[config.mk]
export PLATFORM = asap7
export DESIGN_NAME = fetch_unit_flat
export DESIGN_NICKNAME = d
export VERILOG_FILES = /design/src/rtl/fetch_pkg.sv /design/src/rtl/fetch_if.sv /design/src/rtl/fetch_pc_reg.sv /design/src/rtl/fetch_unit.sv /design/src/flat_wrapper.sv
export SDC_FILE = /design/constraint.sdc
export NUM_CORES = 1
export LEC_CHECK = 0
export BUFFER_PORTS_ARGS = -buffer_cell BUFx4_ASAP7_75t_R
export CAP_MARGIN = 15
export CORE_ASPECT_RATIO = 1.25
export CORE_MARGIN = 1
export CORE_UTILIZATION = 35
export CORNER = TC
export CTS_BUF_LIST = BUFx8_ASAP7_75t_R
export DETAILED_ROUTE_END_ITERATION = 6
export HOLD_SLACK_MARGIN = 15.0
export PLACE_DENSITY = 0.7
export SYNTH_ARGS = -nofsm -noshare
export SYNTH_HDL_FRONTEND = slang
export SYNTH_SLANG_ARGS = --single-unit
[constraint.sdc]
# times in ps, capacitances in fF
create_clock -name clk -period 450 [get_ports clk]
set_input_delay 90 -clock clk [delete_from_list [all_inputs] [get_ports clk]]
set_output_delay 90 -clock clk [all_outputs]
set_load 3 [all_outputs]
[src/rtl/fetch_pkg.sv]
// fetch_pkg: shared constants, IF/ID record type and jump target helper for the fetch stage
package fetch_pkg;
  localparam logic [31:0] PC_INC = 32'd4;
  localparam logic [31:0] NOP_WORD_DEFAULT = 32'h0000_0000;
  localparam logic [31:0] RESET_PC_DEFAULT = 32'h0000_0000;
  typedef struct packed {
    logic [31:0] instr;
    logic [31:0] pc;
    logic [31:0] pc_plus4;
    logic        valid;
  } ifid_t;
  function automatic logic [31:0] jump_target(input logic [31:0] pc_plus4, input logic [25:0] index);
    return {pc_plus4[31:28], index, 2'b00};
  endfunction
endpackage

[src/rtl/fetch_if.sv]
// fetch_if: control inputs, instruction memory port and IF/ID outputs of the fetch stage
interface fetch_if;
  logic        stall;
  logic        flush;
  logic        branch_taken;
  logic [31:0] branch_target;
  logic        jump;
  logic [25:0] jump_index;
  logic [31:0] imem_addr;
  logic [31:0] imem_instruction;
  logic [31:0] if_instr;
  logic [31:0] if_pc;
  logic [31:0] if_pc_plus4;
  logic        if_valid;
  logic        misaligned;
  modport master (
    input  stall, flush, branch_taken, branch_target, jump, jump_index, imem_instruction,
    output imem_addr, if_instr, if_pc, if_pc_plus4, if_valid, misaligned
  );
  modport slave (
    output stall, flush, branch_taken, branch_target, jump, jump_index, imem_instruction,
    input  imem_addr, if_instr, if_pc, if_pc_plus4, if_valid, misaligned
  );
endinterface

[src/rtl/fetch_pc_reg.sv]
// fetch_pc_reg: program counter, next-PC priority mux and misaligned-redirect flag
module fetch_pc_reg
  import fetch_pkg::*;
#(
  parameter logic [31:0] RESET_PC = RESET_PC_DEFAULT
) (
  input  logic        clk,
  input  logic        reset,
  input  logic        stall,
  input  logic        branch_taken,
  input  logic [31:0] branch_target,
  input  logic        jump,
  input  logic [25:0] jump_index,
  input  logic [31:0] if_pc_plus4,
  output logic [31:0] pc,
  output logic [31:0] pc_plus4,
  output logic        misaligned
);
  logic [31:0] pc_q, pc_d;
  logic        misaligned_q, misaligned_d;
  always_comb begin
    pc_plus4     = pc_q + PC_INC;
    // Branch resolves for an older instruction than the jump, so it wins
    pc_d         = branch_taken ? {branch_target[31:2], 2'b00}
                 : jump         ? jump_target(if_pc_plus4, jump_index)
                 : stall        ? pc_q
                 :                pc_plus4;
    misaligned_d = branch_taken && (branch_target[1:0] != 2'b00);
  end
  always_ff @(posedge clk) begin
    if (reset) begin
      pc_q         <= RESET_PC;
      misaligned_q <= 1'b0;
    end else begin
      pc_q         <= pc_d;
      misaligned_q <= misaligned_d;
    end
  end
  assign pc         = pc_q;
  assign misaligned = misaligned_q;
endmodule

[src/rtl/fetch_unit.sv]
// fetch_unit: instruction fetch stage driving instruction memory and the IF/ID pipeline register
module fetch_unit
  import fetch_pkg::*;
#(
  parameter logic [31:0] RESET_PC = RESET_PC_DEFAULT,
  parameter logic [31:0] NOP_WORD = NOP_WORD_DEFAULT
) (
  input logic    clk,
  input logic    reset,
  fetch_if.master bus
);
  logic [31:0] pc, pc_plus4;
  logic        misaligned;
  logic        bubble;
  ifid_t       ifid_q, ifid_d;
  fetch_pc_reg #(.RESET_PC(RESET_PC)) u_pc (
    .clk           (clk),
    .reset         (reset),
    .stall         (bus.stall),
    .branch_taken  (bus.branch_taken),
    .branch_target (bus.branch_target),
    .jump          (bus.jump),
    .jump_index    (bus.jump_index),
    .if_pc_plus4   (ifid_q.pc_plus4),
    .pc            (pc),
    .pc_plus4      (pc_plus4),
    .misaligned    (misaligned)
  );
  always_comb begin
    bubble = bus.branch_taken || bus.jump || bus.flush;
    ifid_d = bubble    ? ifid_t'{instr: NOP_WORD, pc: pc, pc_plus4: pc_plus4, valid: 1'b0}
           : bus.stall ? ifid_q
           :             ifid_t'{instr: bus.imem_instruction, pc: pc, pc_plus4: pc_plus4, valid: 1'b1};
  end
  always_ff @(posedge clk) begin
    if (reset) ifid_q <= ifid_t'{instr: NOP_WORD, pc: 32'h0, pc_plus4: 32'h0, valid: 1'b0};
    else       ifid_q <= ifid_d;
  end
  assign bus.imem_addr   = pc;
  assign bus.if_instr    = ifid_q.instr;
  assign bus.if_pc       = ifid_q.pc;
  assign bus.if_pc_plus4 = ifid_q.pc_plus4;
  assign bus.if_valid    = ifid_q.valid;
  assign bus.misaligned  = misaligned;
endmodule
[src/flat_wrapper.sv]
// flat-port wrapper written by rule: the top's interface ports become plain ports
module fetch_unit_flat import fetch_pkg::*;
#(
  parameter logic [31:0] RESET_PC = RESET_PC_DEFAULT,
  parameter logic [31:0] NOP_WORD = NOP_WORD_DEFAULT
)
  (clk, reset, bus_stall, bus_flush, bus_branch_taken, bus_branch_target, bus_jump, bus_jump_index, bus_imem_instruction, bus_imem_addr, bus_if_instr, bus_if_pc, bus_if_pc_plus4, bus_if_valid, bus_misaligned);
  fetch_if bus_i ();
  input logic clk;
  input logic reset;
  input wire logic [$bits(bus_i.stall)-1:0] bus_stall;
  input wire logic [$bits(bus_i.flush)-1:0] bus_flush;
  input wire logic [$bits(bus_i.branch_taken)-1:0] bus_branch_taken;
  input wire logic [$bits(bus_i.branch_target)-1:0] bus_branch_target;
  input wire logic [$bits(bus_i.jump)-1:0] bus_jump;
  input wire logic [$bits(bus_i.jump_index)-1:0] bus_jump_index;
  input wire logic [$bits(bus_i.imem_instruction)-1:0] bus_imem_instruction;
  output wire logic [$bits(bus_i.imem_addr)-1:0] bus_imem_addr;
  output wire logic [$bits(bus_i.if_instr)-1:0] bus_if_instr;
  output wire logic [$bits(bus_i.if_pc)-1:0] bus_if_pc;
  output wire logic [$bits(bus_i.if_pc_plus4)-1:0] bus_if_pc_plus4;
  output wire logic [$bits(bus_i.if_valid)-1:0] bus_if_valid;
  output wire logic [$bits(bus_i.misaligned)-1:0] bus_misaligned;
  assign bus_i.stall = bus_stall;
  assign bus_i.flush = bus_flush;
  assign bus_i.branch_taken = bus_branch_taken;
  assign bus_i.branch_target = bus_branch_target;
  assign bus_i.jump = bus_jump;
  assign bus_i.jump_index = bus_jump_index;
  assign bus_i.imem_instruction = bus_imem_instruction;
  assign bus_imem_addr = bus_i.imem_addr;
  assign bus_if_instr = bus_i.if_instr;
  assign bus_if_pc = bus_i.if_pc;
  assign bus_if_pc_plus4 = bus_i.if_pc_plus4;
  assign bus_if_valid = bus_i.if_valid;
  assign bus_misaligned = bus_i.misaligned;
  fetch_unit #(.RESET_PC(RESET_PC), .NOP_WORD(NOP_WORD)) u_core (.clk(clk), .reset(reset), .bus(bus_i));
endmodule
[asap7_excerpts/config.mk]
# Excerpt of asap7/config.mk
# A value set with ?= is a default, which the design's own settings replace.
export DONT_USE_CELLS          = *x1p*_ASAP7* *xp*_ASAP7*
export DONT_USE_CELLS          += SDF* ICG*
export IO_PLACER_H             ?= M4
export IO_PLACER_V             ?= M5
export MIN_ROUTING_LAYER       ?= M2
export MIN_CLK_ROUTING_LAYER   ?= M4
export MAX_ROUTING_LAYER       ?= M7
[asap7_excerpts/tech.lef]
# Excerpt of asap7/lef/asap7_tech_1x_201209.lef
LAYER M2
  TYPE ROUTING ;
  DIRECTION HORIZONTAL ;
  WIDTH 0.018 ;
  PITCH 0.045 0.036 ;
END M2
LAYER M3
  TYPE ROUTING ;
  DIRECTION VERTICAL ;
  PITCH 0.036 ;
  WIDTH 0.018 ;
END M3
LAYER M4
  TYPE ROUTING ;
  DIRECTION HORIZONTAL ;
  PITCH 0.048 ;
  WIDTH 0.024 ;
END M4
LAYER M5
  TYPE ROUTING ;
  DIRECTION VERTICAL ;
  PITCH 0.048 ;
  WIDTH 0.024 ;
END M5
LAYER M6
  TYPE ROUTING ;
  DIRECTION HORIZONTAL ;
  PITCH 0.064 ;
  WIDTH 0.032 ;
END M6
LAYER M7
  TYPE ROUTING ;
  DIRECTION VERTICAL ;
  PITCH 0.064 ;
  WIDTH 0.032 ;
  TYPE ROUTING ;
  DIRECTION VERTICAL ;
END M7
# Excerpt of asap7/lef/asap7sc7p5t_28_R_1x_220121a.lef
SITE asap7sc7p5t
  CLASS CORE ;
  SIZE 0.054 BY 0.270 ;
END asap7sc7p5t
[asap7_excerpts/setRC.tcl]
# Excerpt of asap7/setRC.tcl
# kohm/um and fF/um, for estimates until the routed wires are extracted.
set_layer_rc -layer M2 -resistance 4.62311E-02 -capacitance 1.84542E-01
set_layer_rc -layer M3 -resistance 3.63251E-02 -capacitance 1.53955E-01
set_layer_rc -layer M4 -resistance 2.03083E-02 -capacitance 1.89434E-01
set_layer_rc -layer M5 -resistance 1.93005E-02 -capacitance 1.71593E-01
set_layer_rc -layer M6 -resistance 1.18619E-02 -capacitance 1.76146E-01
set_layer_rc -layer M7 -resistance 1.25311E-02 -capacitance 1.47030E-01
set_wire_rc -signal -resistance 3.23151E-02 -capacitance 1.73323E-01
set_wire_rc -clock -resistance 5.13971E-02 -capacitance 1.44549E-01
[asap7_excerpts/cells.lib]
/* Excerpt of the cell library that the flow read, with its values unchanged. Cells: for some kinds
   of gate, the type with the most instances after synthesis of run 1. Some cells of the worst setup
   path after synthesis of run 1 are included. Delay tables are given for some arcs of that path,
   cut to the rows and columns near its slews and loads. Units and nominal conditions, the same in
   each file, are given once. Other cells, attributes and tables are omitted. */
/* asap7/lib/NLDM/asap7sc7p5t_INVBUF_RVT_TT_nldm_220122.lib.gz */
library (asap7sc7p5t_INVBUF_RVT_TT_nldm_211120) {
  delay_model : table_lookup;
  capacitive_load_unit (1,ff);
  leakage_power_unit : "1pW";
  time_unit : "1ps";
  voltage_unit : "1V";
  input_threshold_pct_fall : 50;
  input_threshold_pct_rise : 50;
  nom_temperature : 25;
  nom_voltage : 0.7;
  output_threshold_pct_fall : 50;
  output_threshold_pct_rise : 50;
  slew_lower_threshold_pct_fall : 10;
  slew_lower_threshold_pct_rise : 10;
  slew_upper_threshold_pct_fall : 90;
  slew_upper_threshold_pct_rise : 90;
  operating_conditions (PVT_0P7V_25C) {
    process : 1;
    temperature : 25;
    voltage : 0.7;
  }
  lu_table_template (delay_template_7x7_x1) {
    variable_1 : input_net_transition;
    variable_2 : total_output_net_capacitance;
  }
  cell (BUFx3_ASAP7_75t_R) {
    area : 0.08748;
    pin (Y) {
      direction : output;
      function : "A";
      timing () {
        related_pin : "A";
        timing_sense : positive_unate;
        timing_type : combinational;
        cell_fall (delay_template_7x7_x1) {
          index_1 ("5, 10, 20");
          index_2 ("2.88, 5.76");
          values ( \
            "18.8667, 22.6254", \
            "20.5664, 24.3236", \
            "24.2364, 27.9728" \
          );
        }
      }
    }
    pin (A) {
      direction : input;
      capacitance : 0.62959;
    }
  }
  cell (INVx1_ASAP7_75t_R) {
    area : 0.04374;
    leakage_power () {
      value : 51.1588;
    }
    pin (Y) {
      direction : output;
      function : "!A";
    }
    pin (A) {
      direction : input;
      capacitance : 0.619928;
    }
  }
}
/* asap7/lib/NLDM/asap7sc7p5t_OA_RVT_TT_nldm_211120.lib.gz */
library (asap7sc7p5t_OA_RVT_TT_nldm_211120) {
  cell (OA211x2_ASAP7_75t_R) {
    area : 0.11664;
    leakage_power () {
      value : 158.446;
    }
    pin (Y) {
      direction : output;
      function : "(A1 * B * C) + (A2 * B * C)";
    }
    pin (A1) {
      direction : input;
      capacitance : 0.488092;
    }
    pin (A2) {
      direction : input;
      capacitance : 0.516908;
    }
    pin (B) {
      direction : input;
      capacitance : 0.393812;
    }
    pin (C) {
      direction : input;
      capacitance : 0.404454;
    }
  }
}
/* asap7/lib/NLDM/asap7sc7p5t_SEQ_RVT_TT_nldm_220123.lib */
library (asap7sc7p5t_SEQ_RVT_TT_nldm_220123) {
  lu_table_template (delay_template_7x7) {
    variable_1 : input_net_transition;
    variable_2 : total_output_net_capacitance;
  }
  cell (DFFHQNx1_ASAP7_75t_R) {
    area : 0.2916;
    leakage_power () {
      value : 229.737;
    }
    pin (QN) {
      direction : output;
      function : "IQN";
      timing () {
        related_pin : "CLK";
        timing_sense : non_unate;
        timing_type : rising_edge;
        cell_fall (delay_template_7x7) {
          index_1 ("5, 10, 20");
          index_2 ("0.72, 1.44, 2.88");
          values ( \
            "45.3965, 50.6291, 58.9449", \
            "47.1353, 52.3665, 60.6831", \
            "50.4067, 55.6394, 63.9543" \
          );
        }
      }
    }
    pin (CLK) {
      direction : input;
      capacitance : 0.474736;
    }
    pin (D) {
      direction : input;
      capacitance : 0.558822;
    }
    ff (IQN,IQNN) {
      clocked_on : "CLK";
      next_state : "!D";
    }
  }
}
/* asap7/lib/NLDM/asap7sc7p5t_SIMPLE_RVT_TT_nldm_211120.lib.gz */
library (asap7sc7p5t_SIMPLE_RVT_TT_nldm_211120) {
  lu_table_template (delay_template_7x7_x1) {
    variable_1 : input_net_transition;
    variable_2 : total_output_net_capacitance;
  }
  cell (AND4x1_ASAP7_75t_R) {
    area : 0.10206;
    pin (Y) {
      direction : output;
      function : "(A * B * C * D)";
      timing () {
        related_pin : "D";
        timing_sense : positive_unate;
        timing_type : combinational;
        cell_fall (delay_template_7x7_x1) {
          index_1 ("10, 20");
          index_2 ("0.72, 1.44");
          values ( \
            "17.7459, 20.509", \
            "21.4189, 24.1359" \
          );
        }
      }
    }
    pin (A) {
      direction : input;
      capacitance : 0.59462;
    }
    pin (B) {
      direction : input;
      capacitance : 0.552521;
    }
    pin (C) {
      direction : input;
      capacitance : 0.549304;
    }
    pin (D) {
      direction : input;
      capacitance : 0.567779;
    }
  }
  cell (NAND2x2_ASAP7_75t_R) {
    area : 0.1458;
    pin (Y) {
      direction : output;
      function : "(!A) + (!B)";
      timing () {
        related_pin : "A";
        timing_sense : negative_unate;
        timing_type : combinational;
        cell_rise (delay_template_7x7_x1) {
          index_1 ("20, 40");
          index_2 ("1.44, 2.88");
          values ( \
            "15.6461, 18.69", \
            "21.1904, 25.2834" \
          );
        }
      }
    }
    pin (A) {
      direction : input;
      capacitance : 1.92205;
    }
    pin (B) {
      direction : input;
      capacitance : 2.03952;
    }
  }
  cell (OR3x2_ASAP7_75t_R) {
    area : 0.10206;
    pin (Y) {
      direction : output;
      function : "(A) + (B) + (C)";
      timing () {
        related_pin : "A";
        timing_sense : positive_unate;
        timing_type : combinational;
        cell_fall (delay_template_7x7_x1) {
          index_1 ("5, 10, 20");
          index_2 ("2.88, 5.76, 11.52");
          values ( \
            "36.8597, 43.4766, 54.4898", \
            "37.9103, 44.5326, 55.5677", \
            "40.5017, 47.1283, 58.1856" \
          );
        }
      }
    }
    pin (A) {
      direction : input;
      capacitance : 0.59146;
    }
    pin (B) {
      direction : input;
      capacitance : 0.551112;
    }
    pin (C) {
      direction : input;
      capacitance : 0.58047;
    }
  }
}
* The excerpt's cells in the synthesized netlist of run 1
** Instances and area
- INVx1 :: number 139, area of all instances 6.080 um^2
- DFFHQNx1 :: number 124, area of all instances 36.158 um^2
- OA211x2 :: number 79, area of all instances 9.215 um^2
- AND4x1 :: number 2, area of all instances 0.204 um^2
- BUFx3 :: number 2, area of all instances 0.175 um^2
- NAND2x2 :: number 1, area of all instances 0.146 um^2
- OR3x2 :: number 1, area of all instances 0.102 um^2
- types not in the excerpt (27) :: number 416, area of all instances 40.372 um^2
- total :: number 764, area of all instances 92.452 um^2

* Worst setup path after synthesis of run 1, arc by arc
OpenSTA, ideal clock, no wires.
** Start of the path
- Kind :: reg-to-reg
- Launch clock arrival :: 0.0 ps
** Arc by arc
- DFFHQNx1 :: pins CLK to QN, edges rise to fall, input slew 0.0 ps, load 1.20 fF, cell delay 47.2 ps, arrival at the output 47.2 ps
- BUFx6f :: pins A to Y, edges fall to fall, input slew 22.9 ps, load 5.08 fF, cell delay 23.8 ps, arrival at the output 71.0 ps
- OR5x1 :: pins D to Y, edges fall to fall, input slew 10.7 ps, load 0.63 fF, cell delay 45.4 ps, arrival at the output 116.4 ps
- BUFx3 :: pins A to Y, edges fall to fall, input slew 15.6 ps, load 4.43 fF, cell delay 24.6 ps, arrival at the output 141.0 ps
- OR5x1 :: pins D to Y, edges fall to fall, input slew 14.7 ps, load 0.63 fF, cell delay 46.2 ps, arrival at the output 187.2 ps
- BUFx3 :: pins A to Y, edges fall to fall, input slew 15.6 ps, load 4.77 fF, cell delay 25.1 ps, arrival at the output 212.3 ps
- OR3x2 :: pins A to Y, edges fall to fall, input slew 15.4 ps, load 2.99 fF, cell delay 39.6 ps, arrival at the output 251.9 ps
- BUFx6f :: pins A to Y, edges fall to fall, input slew 20.0 ps, load 7.94 fF, cell delay 24.9 ps, arrival at the output 276.8 ps
- AND4x1 :: pins D to Y, edges fall to fall, input slew 13.8 ps, load 0.47 fF, cell delay 18.2 ps, arrival at the output 295.0 ps
- OR5x1 :: pins D to Y, edges fall to fall, input slew 7.7 ps, load 1.85 fF, cell delay 51.9 ps, arrival at the output 346.9 ps
- NAND2x2 :: pins A to Y, edges fall to rise, input slew 24.5 ps, load 0.56 fF, cell delay 14.9 ps, arrival at the output 361.7 ps
** At the end point
- Arrival time :: 361.7 ps
- Required time :: 429.4 ps
- Setup slack :: 67.7 ps

==> results of run 1 <==
==> worst max-delay path by stage <==
stage	endpoint	slack, ps	from	cells past startpoint
2_1_floorplan	u_core.u_pc.pc[24]	68	u_core.u_pc.pc[2]	10
5_1_grt	u_core.u_pc.pc[24]	67	u_core.u_pc.pc[3]	6
3_5_place_dp	u_core.u_pc.pc[24]	74	u_core.u_pc.pc[3]	6
3_3_place_gp	u_core.bus.if_instr[8]	76	bus_jump	4
4_1_cts	u_core.u_pc.pc[24]	76	u_core.u_pc.pc[3]	6
6_report	u_core.u_pc.pc[24]	73	u_core.u_pc.pc[3]	6
==> power by group through the flow <==
stage                     combinational, mW  clock (mW)  sequential [mW]
after floorplan                       0.117           0            0.370
after global placement                0.175           0            0.376
after detailed placement              0.175           0            0.376
after CTS                             0.176       0.276            0.366
after global routing                  0.182       0.287            0.367
final                                 0.175       0.273            0.366
==> flip-flops by register name, summed over array words and instances, names as in the netlist <==
signal,count
u_core.bus.if_instr,32
u_core.bus.if_pc,30
u_core.bus.if_pc_plus4,30
u_core.bus.if_valid,1
u_core.u_pc.misaligned,1
u_core.u_pc.pc,30
==> worst max-delay path: stages, from the launching register on <==
cell and delay (ps):
DFFHQNx1_ASAP7_75t_R 65, OR5x1_ASAP7_75t_R 58, OR5x1_ASAP7_75t_R 73, OR3x2_ASAP7_75t_R 67, AND4x1_ASAP7_75t_R 29, OR5x1_ASAP7_75t_R 53, NAND2x2_ASAP7_75t_R 16
==> cell usage after synthesis, types with 3 or more instances <==
library cell and number:
AND2x2_ASAP7_75t_R 31, AND3x1_ASAP7_75t_R 11, AO21x1_ASAP7_75t_R 48, AO221x1_ASAP7_75t_R 14
AO32x1_ASAP7_75t_R 9, AOI211x1_ASAP7_75t_R 3, AOI21x1_ASAP7_75t_R 16, BUFx2_ASAP7_75t_R 62
DFFHQNx1_ASAP7_75t_R 124, INVx1_ASAP7_75t_R 139, NAND2x1_ASAP7_75t_R 53, NOR2x1_ASAP7_75t_R 20
OA211x2_ASAP7_75t_R 79, OA21x2_ASAP7_75t_R 23, OAI21x1_ASAP7_75t_R 12, OAI22x1_ASAP7_75t_R 4
OR2x2_ASAP7_75t_R 40, OR3x1_ASAP7_75t_R 24, OR4x1_ASAP7_75t_R 13, OR5x1_ASAP7_75t_R 7
XNOR2x2_ASAP7_75t_R 14
==> metal layers <==
layer  track usage  wire [um]  vias up
M7               0          0        -
M5          0.0340        130        2
M6               0          0        0
M2           0.194        939     3974
M4          0.0363        254      135
M1               -          -     2913
M3           0.175       1180      487
==> kinds of logic (layout without fill, tap and decap cells) <==
logic type / Yosys count / in the layout
buffers and inverters: 205 / 403
AOI/OAI and AO/OA: 213 / 213
other: 1 / 6
and+or+nand+nor: 205 / 205
DFF: 124 / 124
xor gates and xnor gates: 16 / 16
==> area by class of cell <==
cell class                      instances  area, um2
Inverter                              139       6.09
Tie cell                                6      0.262
Clock buffer                           17       2.97
Sequential cell                       124       36.2
Timing Repair Buffer                  234       23.7
Clock inverter                         13      0.962
Multi-Input combinational cell        434       45.2
Tap cell                              134       3.91
Fill cell                            1366        143
==> through the flow <==
stage          power [mW]  hold slack, ps  instances   util  cell area, um2
4_1_cts             0.818            59.4       1101  0.456             119
3_3_place_gp        0.551            63.1       1071  0.441             115
3_5_place_dp        0.551            63.8       1071  0.441             115
2_1_floorplan       0.487            58.9        769      -            92.7
6_report            0.814            62.5       1101  0.456             119
5_1_grt             0.836            59.9       1101  0.456             119
==> flow_summary.rst, run 1 <==
.. list-table::
   :header-rows: 1

   * - Metric
     - Value
   * - Outcome
     - finished clean
   * - Longest Clk Path Bufs
     - 2
   * - Worst Max-Slew Pin Slew
     - 190 ps
   * - Mean instance size in the synthesized netlist
     - 0.121 um2
   * - Num rows
     - 67
   * - Core outline area
     - 262 um2
   * - Synth area leader
     - DFFHQNx1_ASAP7_75t_R
   * - CP required
     - 500 ps
   * - Hold/Removal Path Class
     - in -> reg
   * - Timing-limited maximum frequency
     - 2650 MHz
   * - Launch instance of the worst min-delay path
     - bus_branch_target[17]
   * - RSZ-0062 raised after global routing
     - false
   * - WL per Instance
     - 2.27 um
   * - Launching point of the worst reg2reg path
     - u_core.u_pc.pc[3]
   * - WHS Path Cells
     - 3
   * - Max-Slew Margin vs Limit
     - 0.407
   * - Async set-reset flop share out of synthesis
     - 0
   * - Net switching power
     - 0.232 mW
   * - Min-Delay Endpoint
     - u_core.u_pc.pc[17]
   * - Sequential power share
     - 0.450
   * - Initial core utilization
     - 0.353
   * - Class of the most critical setup path
     - reg -> reg
   * - Logic pwr share
     - 0.214
   * - Pint
     - 0.582 mW
   * - Number of cells upsized or downsized after cts
     - 0
   * - Largest voltage drop on the vdd net
     - 0.00212 V
   * - Via count
     - 7511
   * - Most common cell after layout, fill and taps aside
     - BUFx4_ASAP7_75t_R
   * - Sw Ratio
     - 0.285
   * - Aggregate global-route resource usage
     - 0.0896
   * - Most frequent cells in the layout
     - 219 x BUFx4_ASAP7_75t_R, 139 x INVx1_ASAP7_75t_R, 124 x DFFHQNx1_ASAP7_75t_R
   * - # DRC
     - 0
   * - Shortest period the worst path allows
     - 377 ps
   * - Part of the cycle the worst path needs
     - 0.837
   * - Final TNS setup
     - 0 ps
   * - Cts hold-fix bufs
     - 0
   * - Source-to-sink clock delay at the later pin of the worst-skew pair
     - 64 ps
   * - Adder-cell area share of the yosys netlist
     - 0
   * - Simple logic cell fraction of the synthesized area
     - 0.201
   * - Netlist cell types
     - 34
   * - CP max FO
     - 12
   * - Worst r2r dst
     - u_core.u_pc.pc[24]
   * - Aggregate global routing overflow
     - 0
   * - H-Tree Level Count
     - 4
   * - Number of detailed-route iterations in the first pass
     - 3
   * - DIE WIDTH
     - 16.5 um
   * - Nature of the critical path endpoint
     - register
   * - Post-CTS clock slew at the launch and capture registers of the worst setup and hold paths
     - 15 ps
   * - Post-CTS Setup Bufs
     - 0
   * - Reg2reg setup slack
     - 73 ps
   * - Routability cong.
     - 0.553
   * - Arrival time of data at the critical path endpoint
     - 426 ps
   * - Die ar.
     - 334 um2
   * - Global-route wire length before repair
     - 3760 um
   * - Via count normalized by instance count
     - 6.82
   * - Via count of the first global-routing pass
     - 6929
   * - Count of input and output buffers
     - 219
   * - Synthesized cell area
     - 92.5 um2
   * - Number of register bits inferred by synthesis
     - 124
   * - Cell count after synthesis
     - 764
   * - Maximum number of pins on one net before global-route repair
     - 68
   * - Library cell used as clock root buffer
     - BUFx8_ASAP7_75t_R
   * - Number of clock sinks
     - 124
   * - Worst r2r path cells
     - 6
   * - Type of origin of the critical path
     - register
   * - Most used flip-flop cell after synthesis
     - DFFHQNx1_ASAP7_75t_R
   * - Initial drt markers
     - 136
   * - Floorplan die height
     - 20.2 um
   * - Fraction of synthesized cell area taken by the top area cell type
     - 0.391
   * - Finish-stage setup viols
     - 0
   * - Synthesis-to-layout area growth
     - 29.0%
   * - Power density over cell area
     - 6830 mW/mm2
   * - Number of max-cap violations
     - 0
   * - Diodes inserted
     - 0
   * - Hold Violations, Final
     - 0
   * - Xor and xnor area share after synthesis
     - 0.0279
   * - CTS buffer count
     - 17
   * - Sequential element share of the synthesized area
     - 0.391
   * - Antenna Violating Nets Remaining
     - 0
   * - Leak pwr
     - 114 nW
   * - Compound-cell area share of the yosys netlist
     - 0.260
   * - Wirelength, routed
     - 2500 um
   * - Setup clock skew after layout
     - 4.39 ps
   * - Post-layout net count
     - 1052
   * - Share of cells above drive strength 1
     - 0.473
   * - Boundary Pins
     - 226
   * - Top post-synthesis cells by area
     - DFFHQNx1_ASAP7_75t_R 39%, OA211x2_ASAP7_75t_R 10%, INVx1_ASAP7_75t_R 6.6%
   * - CTS tree
     - built
   * - Count of warnings emitted by yosys
     - 1
   * - Clock power frac
     - 0.336
   * - Crit path setup slack, layout
     - 73.2 ps
   * - Final max-slew violation count
     - 0
   * - Worst slack, placed
     - 73.6 ps
   * - DPL Wire Length
     - 1890 um
   * - Largest family of logic cells by synthesized area
     - compound AO/OA/AOI/OAI gates
Note: power is estimated with default switching activity, not from simulation.
==> inputs of run 2 (changes only) <==
--- a/config.mk
+++ b/config.mk
@@ -5,6 +5,7 @@
 export SDC_FILE = /design/constraint.sdc
 export NUM_CORES = 1
 export LEC_CHECK = 0
+export ABC_AREA = 1
 export BUFFER_PORTS_ARGS = -buffer_cell BUFx4_ASAP7_75t_R
 export CAP_MARGIN = 15
 export CORE_ASPECT_RATIO = 1.25
@@ -14,7 +15,7 @@
 export CTS_BUF_LIST = BUFx8_ASAP7_75t_R
 export DETAILED_ROUTE_END_ITERATION = 6
 export HOLD_SLACK_MARGIN = 15.0
-export PLACE_DENSITY = 0.7
+export PLACE_DENSITY = 0.72
 export SYNTH_ARGS = -nofsm -noshare
 export SYNTH_HDL_FRONTEND = slang
 export SYNTH_SLANG_ARGS = --single-unit
==> constraint.sdc (replaced) <==
# times in ps, capacitances in fF
create_clock -name clk -period 310 [get_ports clk]
set_input_delay 62 -clock clk [delete_from_list [all_inputs] [get_ports clk]]
set_output_delay 62 -clock clk [all_outputs]
set_load 3 [all_outputs]
==> flow_summary.rst, run 2 <==
.. list-table::
   :header-rows: 1

   * - Metric
     - Value
   * - Outcome
     - finished clean
   * - Floorplan die height
     - 20.7 um
   * - Setup clock skew after layout
     - 5.43 ps
   * - Boundary Pins
     - 226
   * - Nature of the critical path endpoint
     - register
   * - Synth area leader
     - DFFHQNx1_ASAP7_75t_R
   * - DPL Wire Length
     - 1960 um
   * - Sequential element share of the synthesized area
     - 0.368
   * - Core outline area
     - 279 um2
   * - Number of clock sinks
     - 124
   * - CP max FO
     - 4
   * - WL per Instance
     - 2.14 um
   * - Via count normalized by instance count
     - 6.41
   * - RSZ-0062 raised after global routing
     - false
   * - Top post-synthesis cells by area
     - DFFHQNx1_ASAP7_75t_R 37%, OA21x2_ASAP7_75t_R 15%, NOR2x1_ASAP7_75t_R 7.9%
   * - Synthesis-to-layout area growth
     - 29.6%
   * - Sequential power share
     - 0.426
   * - Number of standard cells in the layout, taps in and fillers out
     - 1192
   * - DP Cell Count
     - 1160
   * - Type of origin of the critical path
     - register
   * - Initial drt markers
     - 121
   * - Hold/Removal Path Class
     - in -> reg
   * - Count of input and output buffers
     - 219
   * - Compound-cell area share of the yosys netlist
     - 0.321
   * - Mean instance size in the synthesized netlist
     - 0.118 um2
   * - Flip-flop count of the largest register, all copies and words added
     - 32
   * - Netlist cell types
     - 25
   * - Number of detailed-route iterations in the first pass
     - 5
   * - Post-CTS clock slew at the launch and capture registers of the worst setup and hold paths
     - 17 ps
   * - Via count
     - 7635
   * - Sw Ratio
     - 0.292
   * - Busiest layer in global routing
     - M2
   * - Leak pwr
     - 124 nW
   * - M2 usage in global routing
     - 0.184
   * - Footprint of the multi-input gates
     - 51.7 um2
   * - Number of register bits inferred by synthesis
     - 124
   * - # DRC
     - 0
   * - Antenna Violating Nets Remaining
     - 0
   * - Arrival time of data at the critical path endpoint
     - 335 ps
   * - Source-to-sink clock delay at the later pin of the worst-skew pair
     - 65 ps
   * - Pint
     - 0.874 mW
   * - Fraction of synthesized cell area taken by the top area cell type
     - 0.368
   * - Diodes inserted
     - 0
   * - Largest family of logic cells by synthesized area
     - compound AO/OA/AOI/OAI gates
   * - Wirelength, routed
     - 2550 um
   * - PnR Total Power
     - 1.23 mW
   * - M4 GRT Util
     - 0.0427
   * - Class of the most critical setup path
     - reg -> reg
   * - Synthesized cell area
     - 98.3 um2
   * - Most common cell after layout, fill and taps aside
     - BUFx4_ASAP7_75t_R
   * - Part of the cycle the worst path needs
     - 0.921
   * - Largest voltage drop on the vdd net
     - 0.00312 V
   * - # fillers
     - 1468
   * - Final TNS setup
     - 0 ps
   * - Most used flip-flop cell after synthesis
     - DFFHQNx1_ASAP7_75t_R
   * - Via count of the first global-routing pass
     - 7252
   * - Die ar.
     - 352 um2
   * - Top cells by count, synth
     - 148 x OA21x2_ASAP7_75t_R, 134 x INVx1_ASAP7_75t_R, 124 x DFFHQNx1_ASAP7_75t_R, 89 x NOR2x1_ASAP7_75t_R, 75 x AO21x1_ASAP7_75t_R
   * - Aggregate global-route resource usage
     - 0.0881
   * - Timing-limited maximum frequency
     - 3500 MHz
   * - Final max-slew violation count
     - 0
   * - Register area
     - 36.2 um2
   * - CP required
     - 359 ps
   * - Library cell used as clock root buffer
     - BUFx8_ASAP7_75t_R
   * - Max-Slew Margin vs Limit
     - 0.598
   * - Async set-reset flop share out of synthesis
     - 0
   * - Adder-cell area share of the yosys netlist
     - 0
   * - Global-route wire length before repair
     - 3850 um
   * - Routability cong.
     - 0.569
   * - Logic pwr share
     - 0.221
   * - Power density over cell area
     - 9690 mW/mm2
   * - Initial core utilization
     - 0.353
   * - Clock power frac
     - 0.353
   * - Number of max-cap violations
     - 0
   * - Maximum number of pins on one net before global-route repair
     - 66
   * - Number of cells upsized or downsized after cts
     - 0
   * - Most frequent cells in the layout
     - 219 x BUFx4_ASAP7_75t_R, 148 x OA21x2_ASAP7_75t_R, 131 x INVx1_ASAP7_75t_R
   * - Count of warnings emitted by yosys
     - 1
   * - CTS buffer count
     - 17
   * - Longest Clk Path Bufs
     - 2
   * - Num rows
     - 69
   * - Cts hold-fix bufs
     - 0
   * - Net switching power
     - 0.360 mW
   * - Most common cell in the synthesized netlist
     - OA21x2_ASAP7_75t_R
   * - DIE WIDTH
     - 17.0 um
   * - Hold Violations, Final
     - 0
   * - CTS tree
     - built
   * - Shortest period the worst path allows
     - 285 ps
   * - Share of cells above drive strength 1
     - 0.478
   * - Aggregate global routing overflow
     - 0
   * - Xor and xnor area share after synthesis
     - 0.0294
   * - Post-CTS Setup Bufs
     - 0
   * - Simple logic cell fraction of the synthesized area
     - 0.175
   * - M3 GRT Util
     - 0.170
   * - Finish-stage setup viols
     - 0
   * - Cell count after synthesis
     - 835
   * - Worst hold slack after final layout
     - 29.1 ps
   * - H-Tree Level Count
     - 4
   * - Worst Max-Slew Pin Slew
     - 129 ps
   * - Post-layout net count
     - 1137
-- run 2: changes by cell type after synthesis, sizes merged, moves of 13 or more --
| cell | previous run | this run |
|---|---|---|
| XNOR2 | 15 | 0 |
| AO221 | 14 | 0 |
| OA21 | 23 | 148 |
| OR4 | 13 | 0 |
| AO21 | 48 | 75 |
| XOR2 | 1 | 18 |
| AOI21 | 16 | 59 |
| AND2 | 31 | 46 |
| OR2 | 40 | 1 |
| NOR2 | 20 | 92 |
| OR3 | 25 | 0 |
| OA211 | 79 | 4 |
| NAND2 | 54 | 41 |
-- run 2: worst max-delay path, stage by stage, from the launching register on --
cell and delay [ps]:
DFFHQNx1_ASAP7_75t_R 73, NOR2x2_ASAP7_75t_R 30, NAND2x2_ASAP7_75t_R 28, NOR2x1_ASAP7_75t_R 25
NAND2x2_ASAP7_75t_R 28, NOR2x1_ASAP7_75t_R 22, XOR2x2_ASAP7_75t_R 39, OAI21x1_ASAP7_75t_R 11
AOI21x1_ASAP7_75t_R 13
-- run 2: layout make-up --
type                       instances  share of cell area
sequential                       124               0.284
tie                                6             0.00206
clock buffer                      19              0.0261
multi-input combinational        514               0.406
timing repair buffer             238               0.193
inverter                         140              0.0491
clock inverter                    13             0.00881
tap                              138              0.0316
-- run 2: kinds of logic after synthesis --
kind of cell,after synthesis
other cells,1
xor+xnor,18
compound gates,308
simple gates,188
buf+inv,196
flops,124
-- run 2: worst paths after layout --
check                                           startpoint  cells past startpoint  slack (ps)                          to
worst min register to register  u_core.bus.if_pc_plus4[18]                      2          66  u_core.bus.if_pc_plus4[18]
worst min-delay path                 bus_branch_target[30]                      3          29          u_core.u_pc.pc[30]
worst max-delay path                     u_core.u_pc.pc[3]                      8          25          u_core.u_pc.pc[24]
worst max register to register           u_core.u_pc.pc[3]                      8          25          u_core.u_pc.pc[24]
-- run 2: power groups by stage --
stage                     logic [mW]  clock network [mW]  registers [mW]
final                          0.272               0.436           0.527
after global placement         0.273                   0           0.542
after global routing           0.284               0.459           0.527
after CTS                      0.275               0.442           0.527
after floorplan                0.178                   0           0.539
after detailed placement       0.273                   0           0.542
-- run 2: metal layers --
layer	part of all wire	up-vias	routed length, um
M7	0	-	0
M6	0	0	0
M5	0.053	2	135
M4	0.11	129	288
M3	0.47	472	1190
M2	0.37	3986	931
M1	-	3046	-
-- run 2: per-stage QoR --
stage | utilization | instance area, um2 | setup WS [ps]
2_1_floorplan | - | 98.5 | 45.4
3_3_place_gp | 0.441 | 123 | 27.3
3_5_place_dp | 0.441 | 123 | 21.4
4_1_cts | 0.457 | 127 | 27.1
5_1_grt | 0.457 | 127 | 13.3
6_report | 0.457 | 127 | 24.6
